**src/rtl/magnitude_compare_seq.sv**
```systemverilog
// Multi-cycle MSB-first magnitude comparator with start/busy/done handshake.
// Optional build macro COMPARE_EARLY_EXIT_EN ends the scan once a slice differs.
module magnitude_compare_seq #(
  parameter int WIDTH = 16,
  parameter int DIGIT = 4
) (
  input  logic             clk,
  input  logic             rst_n,
  input  logic             start,
  input  logic             signed_cmp,
  input  logic [WIDTH-1:0] a,
  input  logic [WIDTH-1:0] b,
  output logic             busy,
  output logic             done,
  output logic             gt,
  output logic             lt,
  output logic             eq
);

  localparam int N  = WIDTH / DIGIT;
  localparam int CW = $clog2(N + 1);

  typedef enum logic [1:0] {IDLE, RUN, DONE} state_t;

  state_t           state;
  logic [WIDTH-1:0] a_sh, b_sh;
  logic [CW-1:0]    cnt;
  logic             decided, gt_r, lt_r;
  logic [DIGIT-1:0] a_dig, b_dig;
  logic [WIDTH-1:0] sign_flip;
  logic             finish;

  assign a_dig = a_sh[WIDTH-1 -: DIGIT];
  assign b_dig = b_sh[WIDTH-1 -: DIGIT];

  // Flipping the sign bit maps two's-complement order onto unsigned order.
  assign sign_flip = {signed_cmp, {(WIDTH-1){1'b0}}};

  // The last slice is evaluated on one edge and reported on the next, so
  // RUN spends one extra cycle after the scan before entering DONE.
`ifdef COMPARE_EARLY_EXIT_EN
  assign finish = (cnt == CW'(N)) || decided;
`else
  assign finish = (cnt == CW'(N));
`endif

  // NOTE: every register here is updated with <= so all state advances
  // together on the edge; blocking writes would make later reads see new values.
  always_ff @(posedge clk or negedge rst_n) begin
    if (!rst_n) begin
      state   <= IDLE;
      a_sh    <= '0;
      b_sh    <= '0;
      cnt     <= '0;
      decided <= 1'b0;
      gt_r    <= 1'b0;
      lt_r    <= 1'b0;
      busy    <= 1'b0;
      done    <= 1'b0;
      gt      <= 1'b0;
      lt      <= 1'b0;
      eq      <= 1'b0;
    end else begin
      // NOTE: done defaults low each cycle so it can only ever be a single pulse.
      done <= 1'b0;
      case (state)
        IDLE, DONE: begin
          if (start) begin
            a_sh    <= a ^ sign_flip;
            b_sh    <= b ^ sign_flip;
            cnt     <= '0;
            decided <= 1'b0;
            gt_r    <= 1'b0;
            lt_r    <= 1'b0;
            busy    <= 1'b1;
            state   <= RUN;
          end else begin
            state <= IDLE;
          end
        end
        RUN: begin
          if (finish) begin
            state <= DONE;
            busy  <= 1'b0;
            done  <= 1'b1;
            gt    <= gt_r;
            lt    <= lt_r;
            eq    <= ~decided;
          end else begin
            if (!decided && (a_dig != b_dig)) begin
              decided <= 1'b1;
              gt_r    <= (a_dig > b_dig);
              lt_r    <= (a_dig < b_dig);
            end
            a_sh <= a_sh << DIGIT;
            b_sh <= b_sh << DIGIT;
            cnt  <= cnt + CW'(1);
          end
        end
        default: state <= IDLE;
      endcase
    end
  end

endmodule

```
**config.mk**
```make
export PLATFORM = asap7
export DESIGN_NAME = magnitude_compare_seq
export DESIGN_NICKNAME = d
export VERILOG_FILES = /design/src/rtl/magnitude_compare_seq.sv
export SDC_FILE = /design/constraint.sdc
export NUM_CORES = 1
export LEC_CHECK = 0
export ABC_AREA = 1
export BUFFER_PORTS_ARGS = -buffer_cell BUFx4_ASAP7_75t_R
export CAP_MARGIN = 10
export CORE_UTILIZATION = 40
export CORNER = TC
export CTS_CLUSTER_SIZE = 25
export DETAILED_ROUTE_END_ITERATION = 10
export GPL_ROUTABILITY_DRIVEN = 0
export MAX_ROUTING_LAYER = M5
export SLEW_MARGIN = 40
export SYNTH_ARGS = -nofsm -noshare
export SYNTH_HDL_FRONTEND = slang
export SYNTH_SLANG_ARGS = --single-unit
```
**constraint.sdc**
```tcl
# times in ps, capacitances in fF
create_clock -name clk -period 236 [get_ports clk]
set_clock_uncertainty 20 [all_clocks]
set_input_delay 23.6 -clock clk [delete_from_list [all_inputs] [get_ports clk]]
set_output_delay 23.6 -clock clk [all_outputs]
set_load 1 [all_outputs]
```
* After elaboration in Yosys (flattened, before gate mapping) *
Cells that the tools add are included.

operators by class
  eq/ne operators = 8
  add/subtract/negate cells = 1
  bitwise logic cells = 3
  reduce and logical (&&, ||, !) cells = 9
  order comparisons = 2
  muxes and demuxes = 27

operators by type and width
  cell                   count
  $mux W16               4
  $pmux W16 S2           2
  $xor A16 B16 Y16       2
  $mux W1                12
  $ne A2 B2 Y1 const B   4
  $pmux W1 S2            4
  $mux W3                2
  $pmux W3 S2            1
  $reduce_and A3 Y1      2
  $gt A4 B4 Y1           1
  $lt A4 B4 Y1           1
  $ne A4 B4 Y1           1
  $pmux W2 S2            1
  $reduce_and A4 Y1      1
  $add A3 B1 Y3 const B  1
  $eq A3 B3 Y1 const B   1
  $eq A2 B1 Y1 const B   1
  $eq A2 B2 Y1 const B   1
  $logic_not A2 Y1       1
  $mux W2                1
  $reduce_and A2 Y1      1
  $reduce_bool A2 Y1     1
  $reduce_or A2 Y1       1
  $logic_and A1 B1 Y1    1
  2 further kinds        2

word-level totals
  register bits after elaboration = 45
  output and inout bits = 5
  logic and storage cells = 62

* Logic depth before layout (Yosys ltp) *
Gate-level depths: netlist of run 1.

  depth after elaboration = 5
  depth in mapped cells = 8

* Worst setup path after synthesis of run 1 *
Ideal clock, no wire load.

  kind = register to register
  from = register cnt[0]
  to = register a_sh[11]
  cell stages (with the launch flop) = 8
  path buffers = 1
  setup slack = -37.1 ps
  arrival time = 234.1 ps
  period minus slack after synthesis = 273.1 ps
  cell sequence = DFFASRHQNx1 -> NAND2x2 -> INVx2 -> AOI21x1 -> NOR2x2 -> INVx4 -> BUFx3 -> AO21x1

on the way
  cells in the longest elaborated chain, start to end = 3

ends and longest elaborated chain
  element                      RTL line  source
  start, declared              27        logic [CW-1:0] cnt;
  start signal, assigned       97        cnt <= cnt + CW'(1);
  $eq A3 B3 Y1                 44        assign finish = (cnt == CW'(N));
  $ne A2 B2 Y1 (no line)       --
  $reduce_and A3 Y1 (no line)  --
  end signal, assigned         69        a_sh <= a ^ sign_flip;
  end signal, assigned         95        a_sh <= a_sh << DIGIT;
  end, declared                26        logic [WIDTH-1:0] a_sh, b_sh;

Every way passes these cells.
A chain may end at the register's enable or synchronous reset.

* Worst setup path in the final report of run 1 *
  from = register state[0]
  to = register a_sh[11]

on the way
  cells in the longest elaborated chain, start to end = 4

ends and longest elaborated chain
  element                                                              RTL line  source
  start, declared                                                      25        state_t state;
  start signal, assigned                                               51        state <= IDLE;
  start signal, assigned                                               76        state <= RUN;
  start signal, assigned                                               78        state <= IDLE;
  $eq A2 B2 Y1 / $logic_not A2 Y1 (equally long branches)              66        case (state)
  $reduce_or A2 Y1                                                     66
  $ne A2 B2 Y1 (no line) / $reduce_bool A2 Y1 (equally long branches)  --
  $reduce_and A3 Y1 (no line)                                          --

Parallel ways exist; a longest one is shown, timed or not.

==> results_dict.tcl, run 1 <==
set metrics [dict create \
    syn_inst 258 \
    area_growth_pct 40.1 \
    slew_headroom_pct 51.7 \
    grt_pass1_vias 2594 \
    endpoint_kind "register" \
    yosys_warnings 1 \
    core_um2 89.8 \
    mostFrequentLayoutCell "NOR2x1" \
    startpoint_type "register" \
    fin_crit_sh_pct 106 \
    synth-seq-cells 45 \
    period_needed_ps 251 \
    dp.cells 428 \
    drive_gt1_share_pct 35.3 \
    die_width_um 11.5 \
    worstReg2RegEnd "a_sh[11]" \
    hold_path_startpoint "b[6]" \
    num_vias 2633 \
    power.leakage_nw 35.1 \
    hold_depth 4 \
    crit_start "state[0]" \
    num_rows 35 \
    r2r_start "state[0]" \
    die_h_um 11.5 \
    slowest_stage "DFFASRHQNx1" \
    yosysTopAreaCellShare_pct 46.9 \
    layoutNonFillerInstCount 486 \
    clk_latency_ps 56 \
    cts_tree "built" \
    path_depth 8 \
    nets 452 \
    synthTopCellsByArea "DFFASRHQNx1 47%, NOR2x1 13%, AO21x1 13%" \
    async_flop_share_pct 100 \
    grt_pass1_wl_um 1110 \
    dp_hpwl_um 473 \
    max_freq_ghz 3.99 \
    cts-root-buf "BUFx2" \
    worst_slew_pin_slew_ps 155 \
    critPathKind "reg -> reg" \
    drc 0 \
    p_total_mw 1.46 \
    synth_area_per_cell_um2 0.141 \
    drt_iter0_markers 60 \
    grt_overflow 0 \
    initial_core_util_pct 40.5 \
    drtAntennaViolNets 0 \
    wl_per_cell_um 1.38 \
    synth_cell_types 23 \
    totalWireLength_um 672 \
    critical-path-max-stage-delay_ps 78 \
    finalSetupViolCount 36 \
    slew_viol_final 0 \
    min_to "b_sh[6]" \
    via_per_inst 5.42 \
    cp_max_fo 11 \
    hold_viol 0 \
    die-area_um2 133 \
    status "complete, but fails checks" \
    synth_largest_area_cell "DFFASRHQNx1" \
    violations "negative setup slack" \
    synth.cell_area_um2 36.3 \
    ios 41 \
    power-per-cell-area_mw_per_mm2 28600 \
    grt_max_degree 46 \
    path_buf_inv 4 \
    r2r_cells 8 \
    irDropWorstVdd_mv 8.27 \
    port_buffers 40 \
    cp_cell_sequence "BUFx3 -> NAND2x2 -> INVx3 -> NOR2x2 -> INVx4 -> BUFx6f -> NOR2x1 -> AO21x1" \
    cap_violations 0 \
    mostFrequentLayoutCells "54 x NOR2x1, 52 x AO21x1, 52 x BUFx2, 45 x DFFASRHQNx1, 45 x TIEHIx1" \
    required_ps 256 \
    r2r_setup_slack_ps -15 \
    clock_path_buffers 2 \
    worst_hold_path_type "in -> reg" \
    first_pass_iters 3 \
    antennaDiodeCount 0 \
    path_clk_slew_ps 41 \
    clkSinkCount 45 \
    gr-usage-all-layers_pct 8.28 \
    ys_seq_area_share_pct 46.9 \
    critPathArrivalTime_ps 271 \
    rsz0062_at_grt "true" \
    synth_ff_type "DFFASRHQNx1" \
    htree_levels 2 \
    fin_ws_ps -14.7 \
    cpLargestDelayFamily "buffers and inverters" \
    numCtsBuffers 5 \
    postLayoutCoreUtil_pct 56.7 \
]
## Yosys cell counts (2+ instances only)
cell type    number
OA21x2            2
OAI21x1           9
DFFASRHQNx1      45
BUFx3             3
NOR2x1           56
XNOR2x2           4
AO21x1           52
NAND2x2           2
AND3x1            8
AO22x1            8
AOI21x1           7
NAND2x1          16
INVx2             3
INVx1            25
XOR2x2            5
BUFx2             6
## cell families after synthesis
family	after synthesis	synth area share, %
and+or+nand+nor	84	20.7
buffers and inverters	40	6.78
DFF	45	46.9
other	1	0.120
xor gates and xnor gates	9	3.97
AOI/OAI and AO/OA	79	21.5
## how the worst max path moves through the flow
stage               end  slack, ps
6_report       a_sh[11]        -15
5_1_grt        a_sh[11]        -23
4_1_cts        a_sh[11]        -15
3_5_place_dp   b_sh[11]        -10
3_3_place_gp   b_sh[11]         -6
2_1_floorplan   b_sh[4]        -35
## routing by layer
layer,routed length (µm),track usage (%)
M2,277,13.7
M3,338,13.2
M4,25,1.76
M5,30,2.29
M6,0,-
M7,0,-
## layout make-up
class                      count  area, µm²
inverter                      29       1.37
tap                           70       2.04
multi-input combinational    172       17.0
clock buffer                   6      0.569
clock inverter                 1     0.0729
fill                         537       38.9
tie                           45       1.97
timing repair buffer         118       10.9
sequential                    45       17.1
## worst min-delay path: cells and delay by family
family | cells | cell delay (ps)
buffers and inverters | 2 | 38
AOI/OAI and AO/OA | 2 | 38
## timing repair
item                                    4_1_cts  5_1_grt
setup buffers                                 2        1
pin swaps                                     3        2
cloned                                        0        1
endpoints found under the setup margin       29       41
endpoints found under the hold margin        77        3
hold buffers                                 44        3
gates resized for setup                       2        3
## metrics by stage
| step | setup WS (ps) | setup TNS (ps) | hold WS (ps) | area (µm²) |
|---|---|---|---|---|
| detailed placement | -10.2 | -171 | 29.9 | 46.2 |
| global route | -23.0 | -687 | -0.151 | 50.9 |
| floorplan | -35.3 | -883 | -17.6 | 38.5 |
| finish | -14.7 | -365 | 2.16 | 50.9 |
| CTS | -15.3 | -325 | 0.150 | 50.4 |
| global placement | -6.07 | -97.2 | 31.3 | 46.2 |
## power by group
| group | total, mW | switching [mW] | internal, mW |
|---|---|---|---|
| sequential | 0.433 | 0.0876 | 0.345 |
| combinational | 0.911 | 0.449 | 0.462 |
| clock | 0.114 | 0.0727 | 0.0413 |
## sequential cells by signal, summed over array words and instances, names as in the netlist
signal,cells
state,2
gt_r,1
a_sh,16
gt,1
cnt,3
lt,1
decided,1
busy,1
done,1
eq,1
b_sh,16
lt_r,1
Power figures use the tool's default switching activity.
==> run 2: changes to the inputs <==
--- a/config.mk
+++ b/config.mk
@@ -5,7 +5,7 @@
 export SDC_FILE = /design/constraint.sdc
 export NUM_CORES = 1
 export LEC_CHECK = 0
-export ABC_AREA = 1
+export ABC_AREA = 0
 export BUFFER_PORTS_ARGS = -buffer_cell BUFx4_ASAP7_75t_R
 export CAP_MARGIN = 10
 export CORE_UTILIZATION = 40
==> run 2 against run 1 <==
The run still ends with negative setup slack unresolved; critical path type unchanged; largest power group unchanged; global-route usage rose by 0.25 points; largest cell class unchanged; final cell count fell by 12%; core utilization rose by 1.9 points; synthesized cell count fell by 20%; wire length fell by 9.1%; first-iteration DRC count fell by 42%; non-clock buffer count fell by 2; hold slack improved by 3.0 ps; clock-buffer cell count rose by 1; synthesized area fell by 10%; sequential cell count did not move; sequential share of layout area rose by 2.9 points.
==> results_dict.tcl, run 2 <==
set metrics [dict create \
    finalSetupViolCount 39 \
    period_needed_ps 270 \
    synth_xor_xnor_area_share_pct 3.43 \
    htree_levels 2 \
    violations "negative setup slack" \
    yosys_warnings 1 \
    synth_comb_area_leader "compound AO/OA/AOI/OAI gates" \
    synth_cell_types 30 \
    mostFrequentLayoutCell "BUFx2" \
    yosysMostFrequentCell "DFFASRHQNx1" \
    synthTopCellsByArea "DFFASRHQNx1 52%, OA211x2 9.3%, AOI21x1 7.9%" \
    synth.cell_area_um2 32.7 \
    die_width_um 11.0 \
    yosys.area_share.simple_pct 11.9 \
    synth_ff_type "DFFASRHQNx1" \
    post-place-ws_ps -43.7 \
    synth_area_per_cell_um2 0.159 \
    cap_violations 0 \
    clk_latency_ps 57 \
    async_flop_share_pct 100 \
    drtAntennaViolNets 0 \
    endpoint_kind "register" \
    rsz0062_at_grt "true" \
    power-per-cell-area_mw_per_mm2 29300 \
    cts-root-buf "BUFx2" \
    fin_ws_ps -33.7 \
    path_clk_slew_ps 42 \
    first_pass_iters 2 \
    fin_crit_sh_pct 114 \
    yosysTopAreaCellShare_pct 52.2 \
    die_h_um 11.0 \
    critPathArrivalTime_ps 287 \
    postLayoutCoreUtil_pct 58.6 \
    critPathKind "reg -> reg" \
    initial_core_util_pct 40.9 \
    synth_fa_ha_area_share_pct 0 \
    hold_slack_ps 5.15 \
    required_ps 254 \
    irDropWorstVdd_mv 7.15 \
    gr-usage-all-layers_pct 8.53 \
    synth-seq-cells 45 \
    totalWireLength_um 611 \
    grt_max_degree 46 \
    drt_iter0_markers 35 \
    r2r_setup_slack_ps -34 \
    hold_viol 0 \
    drc 0 \
    clkSinkCount 45 \
    synthTopCellsByCount "45 x DFFASRHQNx1, 29 x NAND2x1, 26 x OA211x2" \
    syn_inst 206 \
    synth_largest_area_cell "DFFASRHQNx1" \
    clock_path_buffers 2 \
    worst_hold_path_type "in -> reg" \
    max_freq_ghz 3.71 \
    status "complete, but fails checks" \
    startpoint_type "register" \
    reg_top3 "a_sh x16, b_sh x16, cnt x3" \
    port_buffers 40 \
    crit_start "state[0]" \
    worst_slew_pin_slew_ps 141 \
    antennaDiodeCount 0 \
    die-area_um2 122 \
    core_um2 79.9 \
    wl_per_cell_um 1.43 \
    hold_path_startpoint "b[12]" \
    grt_pass1_wl_um 1060 \
    synth_compound_area_share_pct 25.9 \
    mostFrequentLayoutCells "47 x BUFx2, 45 x DFFASRHQNx1, 45 x TIEHIx1, 40 x BUFx4, 29 x NAND2x1" \
    r2r_start "state[0]" \
    drive_gt1_share_pct 46.7 \
    num_rows 33 \
    fillCellCount 439 \
    cts_tree "built" \
    slew_headroom_pct 55.8 \
    slew_viol_final 0 \
    area_growth_pct 43.2 \
    via_per_inst 5.79 \
    num_vias 2479 \
    dp_hpwl_um 433 \
    cp_max_fo 25 \
    numCtsBuffers 5 \
    nets 397 \
    grt_overflow 0 \
    grt_pass1_vias 2378 \
    ios 41 \
    ys_seq_area_share_pct 52.2 \
    power.leakage_nw 31.4 \
]
-- run 2: through the flow --
step / std cells / total power, mW / TNS, ps / area (µm²)
after CTS: 422 / 1.34 / -1114 / 46.1
after global routing: 428 / 1.43 / -1307 / 46.8
after floorplan: 250 / 1.04 / -1200 / 34.7
after detailed placement: 372 / 1.22 / -1336 / 42.3
after global placement: 372 / 1.21 / -1203 / 42.3
final: 428 / 1.37 / -1042 / 46.8
-- run 2: metal layers --
layer	routed length, µm	vias to the layer above	track usage [%]
M7	0	-	-
M4	44	32	2.27
M6	0	0	-
M1	-	980	-
M5	25	0	2.05
M2	231	1352	14.0
M3	310	115	13.6
-- run 2: report_power, final --
part | total (mW) | switching, mW | internal (mW) | leakage, nW
sequential | 0.447 | 0.0732 | 0.374 | 7.70
combinational | 0.813 | 0.374 | 0.439 | 23.0
clock | 0.114 | 0.0719 | 0.0417 | 0.725
-- run 2: cells by family after synthesis --
kind of cell | after synthesis
other cells | 1
compound gates | 73
flops | 45
xor+xnor | 7
buf+inv | 37
simple gates | 43
-- run 2: worst paths after layout --
kind,cells past startpoint,endpoint
max in group asynchronous,4,state[0]
max,6,a_sh[4]
max reg2reg,6,a_sh[4]
min,5,b_sh[12]
min in group asynchronous,4,b_sh[12]
min reg2reg,1,b_sh[7]
-- run 2: final cells by class --
| type | count | area [µm²] | share of cell area (%) |
|---|---|---|---|
| inverters | 25 | 1.18 | 2.52 |
| tie cells | 45 | 1.97 | 4.20 |
| clock inverters | 1 | 0.0729 | 0.156 |
| multi-input cells | 123 | 13.5 | 28.8 |
| repair buffers | 116 | 10.5 | 22.5 |
| flip-flops and latches | 45 | 17.1 | 36.4 |
| well taps | 66 | 1.92 | 4.11 |
| clock buffers | 7 | 0.612 | 1.31 |
-- run 2: timing repair --
item / 4_1_cts / 5_1_grt
hold buffers: 41 / 1
gates resized for setup: 2 / 8
pin swaps: 0 / 9
endpoints found under the hold margin: 78 / 2
setup buffers: 1 / 5
endpoints found under the setup margin: 40 / 40
-- run 2: worst max-delay path, cell delays in order (launching register included) --
cell         delay, ps
DFFASRHQNx1         75
AND2x2              30
AO21x2              29
NAND2x2             20
INVx5               19
OA211x2             43
AOI21x1             13
==> run 3: changes to the inputs <==
--- a/config.mk
+++ b/config.mk
@@ -14,6 +14,7 @@
 export DETAILED_ROUTE_END_ITERATION = 10
 export GPL_ROUTABILITY_DRIVEN = 0
 export MAX_ROUTING_LAYER = M5
+export PLACE_DENSITY_LB_ADDON = 0.15
 export SLEW_MARGIN = 40
 export SYNTH_ARGS = -nofsm -noshare
 export SYNTH_HDL_FRONTEND = slang
==> run 3 against run 2 <==
The flow still finishes with violations (negative setup slack); global-route usage up 0.059 points; final cell count is the same; critical endpoint is now a_sh[13]; clock-buffer cell count up 1; via count decreased by 1.6%; cell area rose by 0.47%; die area stayed put; combinational power barely moved; maximum frequency shrank 3.1%; clock power increased by 20%; hold slack lost 0.48 ps; critical path depth did not move.
==> results_dict.tcl, run 3 (same netlist as run 2, synthesis figures left out) <==
set metrics [dict create \
    cap_violations 0 \
    die-area_um2 122 \
    p_total_mw 1.40 \
    post-place-ws_ps -49.0 \
    p_switching_uw 520 \
    reg_top3 "a_sh x16, b_sh x16, cnt x3" \
    die_h_um 11.0 \
    power.leakage_nw 31.9 \
    num_rows 33 \
    totalWireLength_um 626 \
    nets 397 \
    tns_ps -1273 \
    grt_pass1_vias 2420 \
    r2r_setup_slack_ps -42 \
    area_growth_pct 43.9 \
    grt_pass1_wl_um 1050 \
    num_vias 2439 \
    postLayoutCoreUtil_pct 58.9 \
    combPwrFrac_pct 58.1 \
    irDropWorstVdd_mv 7.32 \
    grt_max_degree 46 \
    grt_overflow 0 \
    clkSinkCount 45 \
    hold_viol 0 \
    clk_latency_ps 55 \
    startpoint_type "register" \
    slowest_stage "DFFASRHQNx1" \
    cpLargestDelayFamily "compound AO/OA/AOI/OAI gates" \
    route.m4.wl_um 37 \
    power-per-cell-area_mw_per_mm2 29700 \
    period_needed_ps 278 \
    via_per_inst 5.70 \
    drtAntennaViolNets 0 \
    ios 41 \
    gr-usage-all-layers_pct 8.59 \
    antennaDiodeCount 0 \
    critPathKind "reg -> reg" \
    port_buffers 40 \
    critPathArrivalTime_ps 295 \
    dp_hpwl_um 442 \
    wl_per_cell_um 1.46 \
    p_int_uw 876 \
    violations "negative setup slack" \
    endpoint_kind "register" \
    cp_max_fo 13 \
    core_um2 79.9 \
    max_freq_ghz 3.59 \
    layoutNonFillerInstCount 428 \
    required_ps 252 \
    rsz0062_at_grt "true" \
    worst_slew_pin_slew_ps 150 \
    cp_cell_sequence "AND2x2 -> AO21x2 -> NAND2x2 -> INVx5 -> OA211x2 -> AOI21x1" \
    place_area_um2 42.5 \
    initial_core_util_pct 40.9 \
    wl_m3_um 321 \
    drc 0 \
    drive_gt1_share_pct 47.0 \
    status "complete, but fails checks" \
    pwr-share-clk_pct 9.8 \
    fin_crit_sh_pct 118 \
    htree_levels 2 \
    drt_iter0_markers 74 \
    pwr-share-seq_pct 32.1 \
    top_layer "M5" \
    mostFrequentLayoutCells "46 x BUFx2, 45 x DFFASRHQNx1, 45 x TIEHIx1, 40 x BUFx4" \
    die_width_um 11.0 \
    mostFrequentLayoutCell "BUFx2" \
    path_buf_inv 1 \
    slew_viol_final 0 \
    critical-path-max-stage-delay_ps 79 \
    numCtsBuffers 5 \
    hold_slack_ps 4.67 \
    path_clk_slew_ps 40 \
    worst_hold_path_type "in -> reg" \
    fin_ws_ps -42.4 \
    cts_tree "built" \
    cts-root-buf "BUFx2" \
    first_pass_iters 4 \
    p_sw_share_pct 37.3 \
    finalSetupViolCount 39 \
    clock_path_buffers 2 \
    dp.cells 374 \
    final_cell_area_um2 47.0 \
    m2Wirelength_um 239 \
    slew_headroom_pct 53.2 \
]
-- run 3: final cells by class --
cell class              count  area [µm²]
repair inverters            1      0.0875
tie cells                  45        1.97
clock buffers               8       0.919
repair buffers            115        10.3
multi-input cells         123        13.5
well taps                  66        1.92
flip-flops and latches     45        17.1
fillers                   439        32.8
inverters                  25        1.20
-- run 3: power groups by stage --
| stage | Sequential [mW] | Clock, mW | Combinational [mW] |
|---|---|---|---|
| 2_1_floorplan | 0.459 | 0 | 0.583 |
| 3_3_place_gp | 0.457 | 0 | 0.765 |
| 3_5_place_dp | 0.459 | 0 | 0.769 |
| 4_1_cts | 0.449 | 0.140 | 0.791 |
| 5_1_grt | 0.455 | 0.147 | 0.852 |
| 6_report | 0.448 | 0.137 | 0.810 |
-- run 3: metal layers --
metal  up-vias  global-route usage (%)
M1         980                       -
M5           0                    2.53
M6           0                       -
M3          84                    14.1
M7           -                       -
M4          31                    1.84
M2        1344                    13.6
-- run 3: worst register-to-register path, delay by kind of cell (launching register included) --
kind | cells | stage delay, ps
and+or+nand+nor | 2 | 58
AOI/OAI and AO/OA | 3 | 86
DFF | 1 | 79
buffers and inverters | 1 | 17
-- run 3: worst paths after layout --
check / start / end / cells past startpoint
min in group asynchronous: rst_n / lt / 4
max in group asynchronous: rst_n / b_sh[13] / 4
setup / recovery: state[0] / a_sh[13] / 6
setup reg to reg: state[0] / a_sh[13] / 6
hold reg to reg: b_sh[9] / b_sh[9] / 1
hold / removal: b[0] / b_sh[0] / 4
-- run 3: what timing repair did --
action,CTS,global route
resized for setup,3,6
pin swaps,0,4
endpoints found under the setup margin,41,40
setup buffers,1,2
hold endpoints to repair,78,4
hold buffers,41,1
gates cloned,0,1
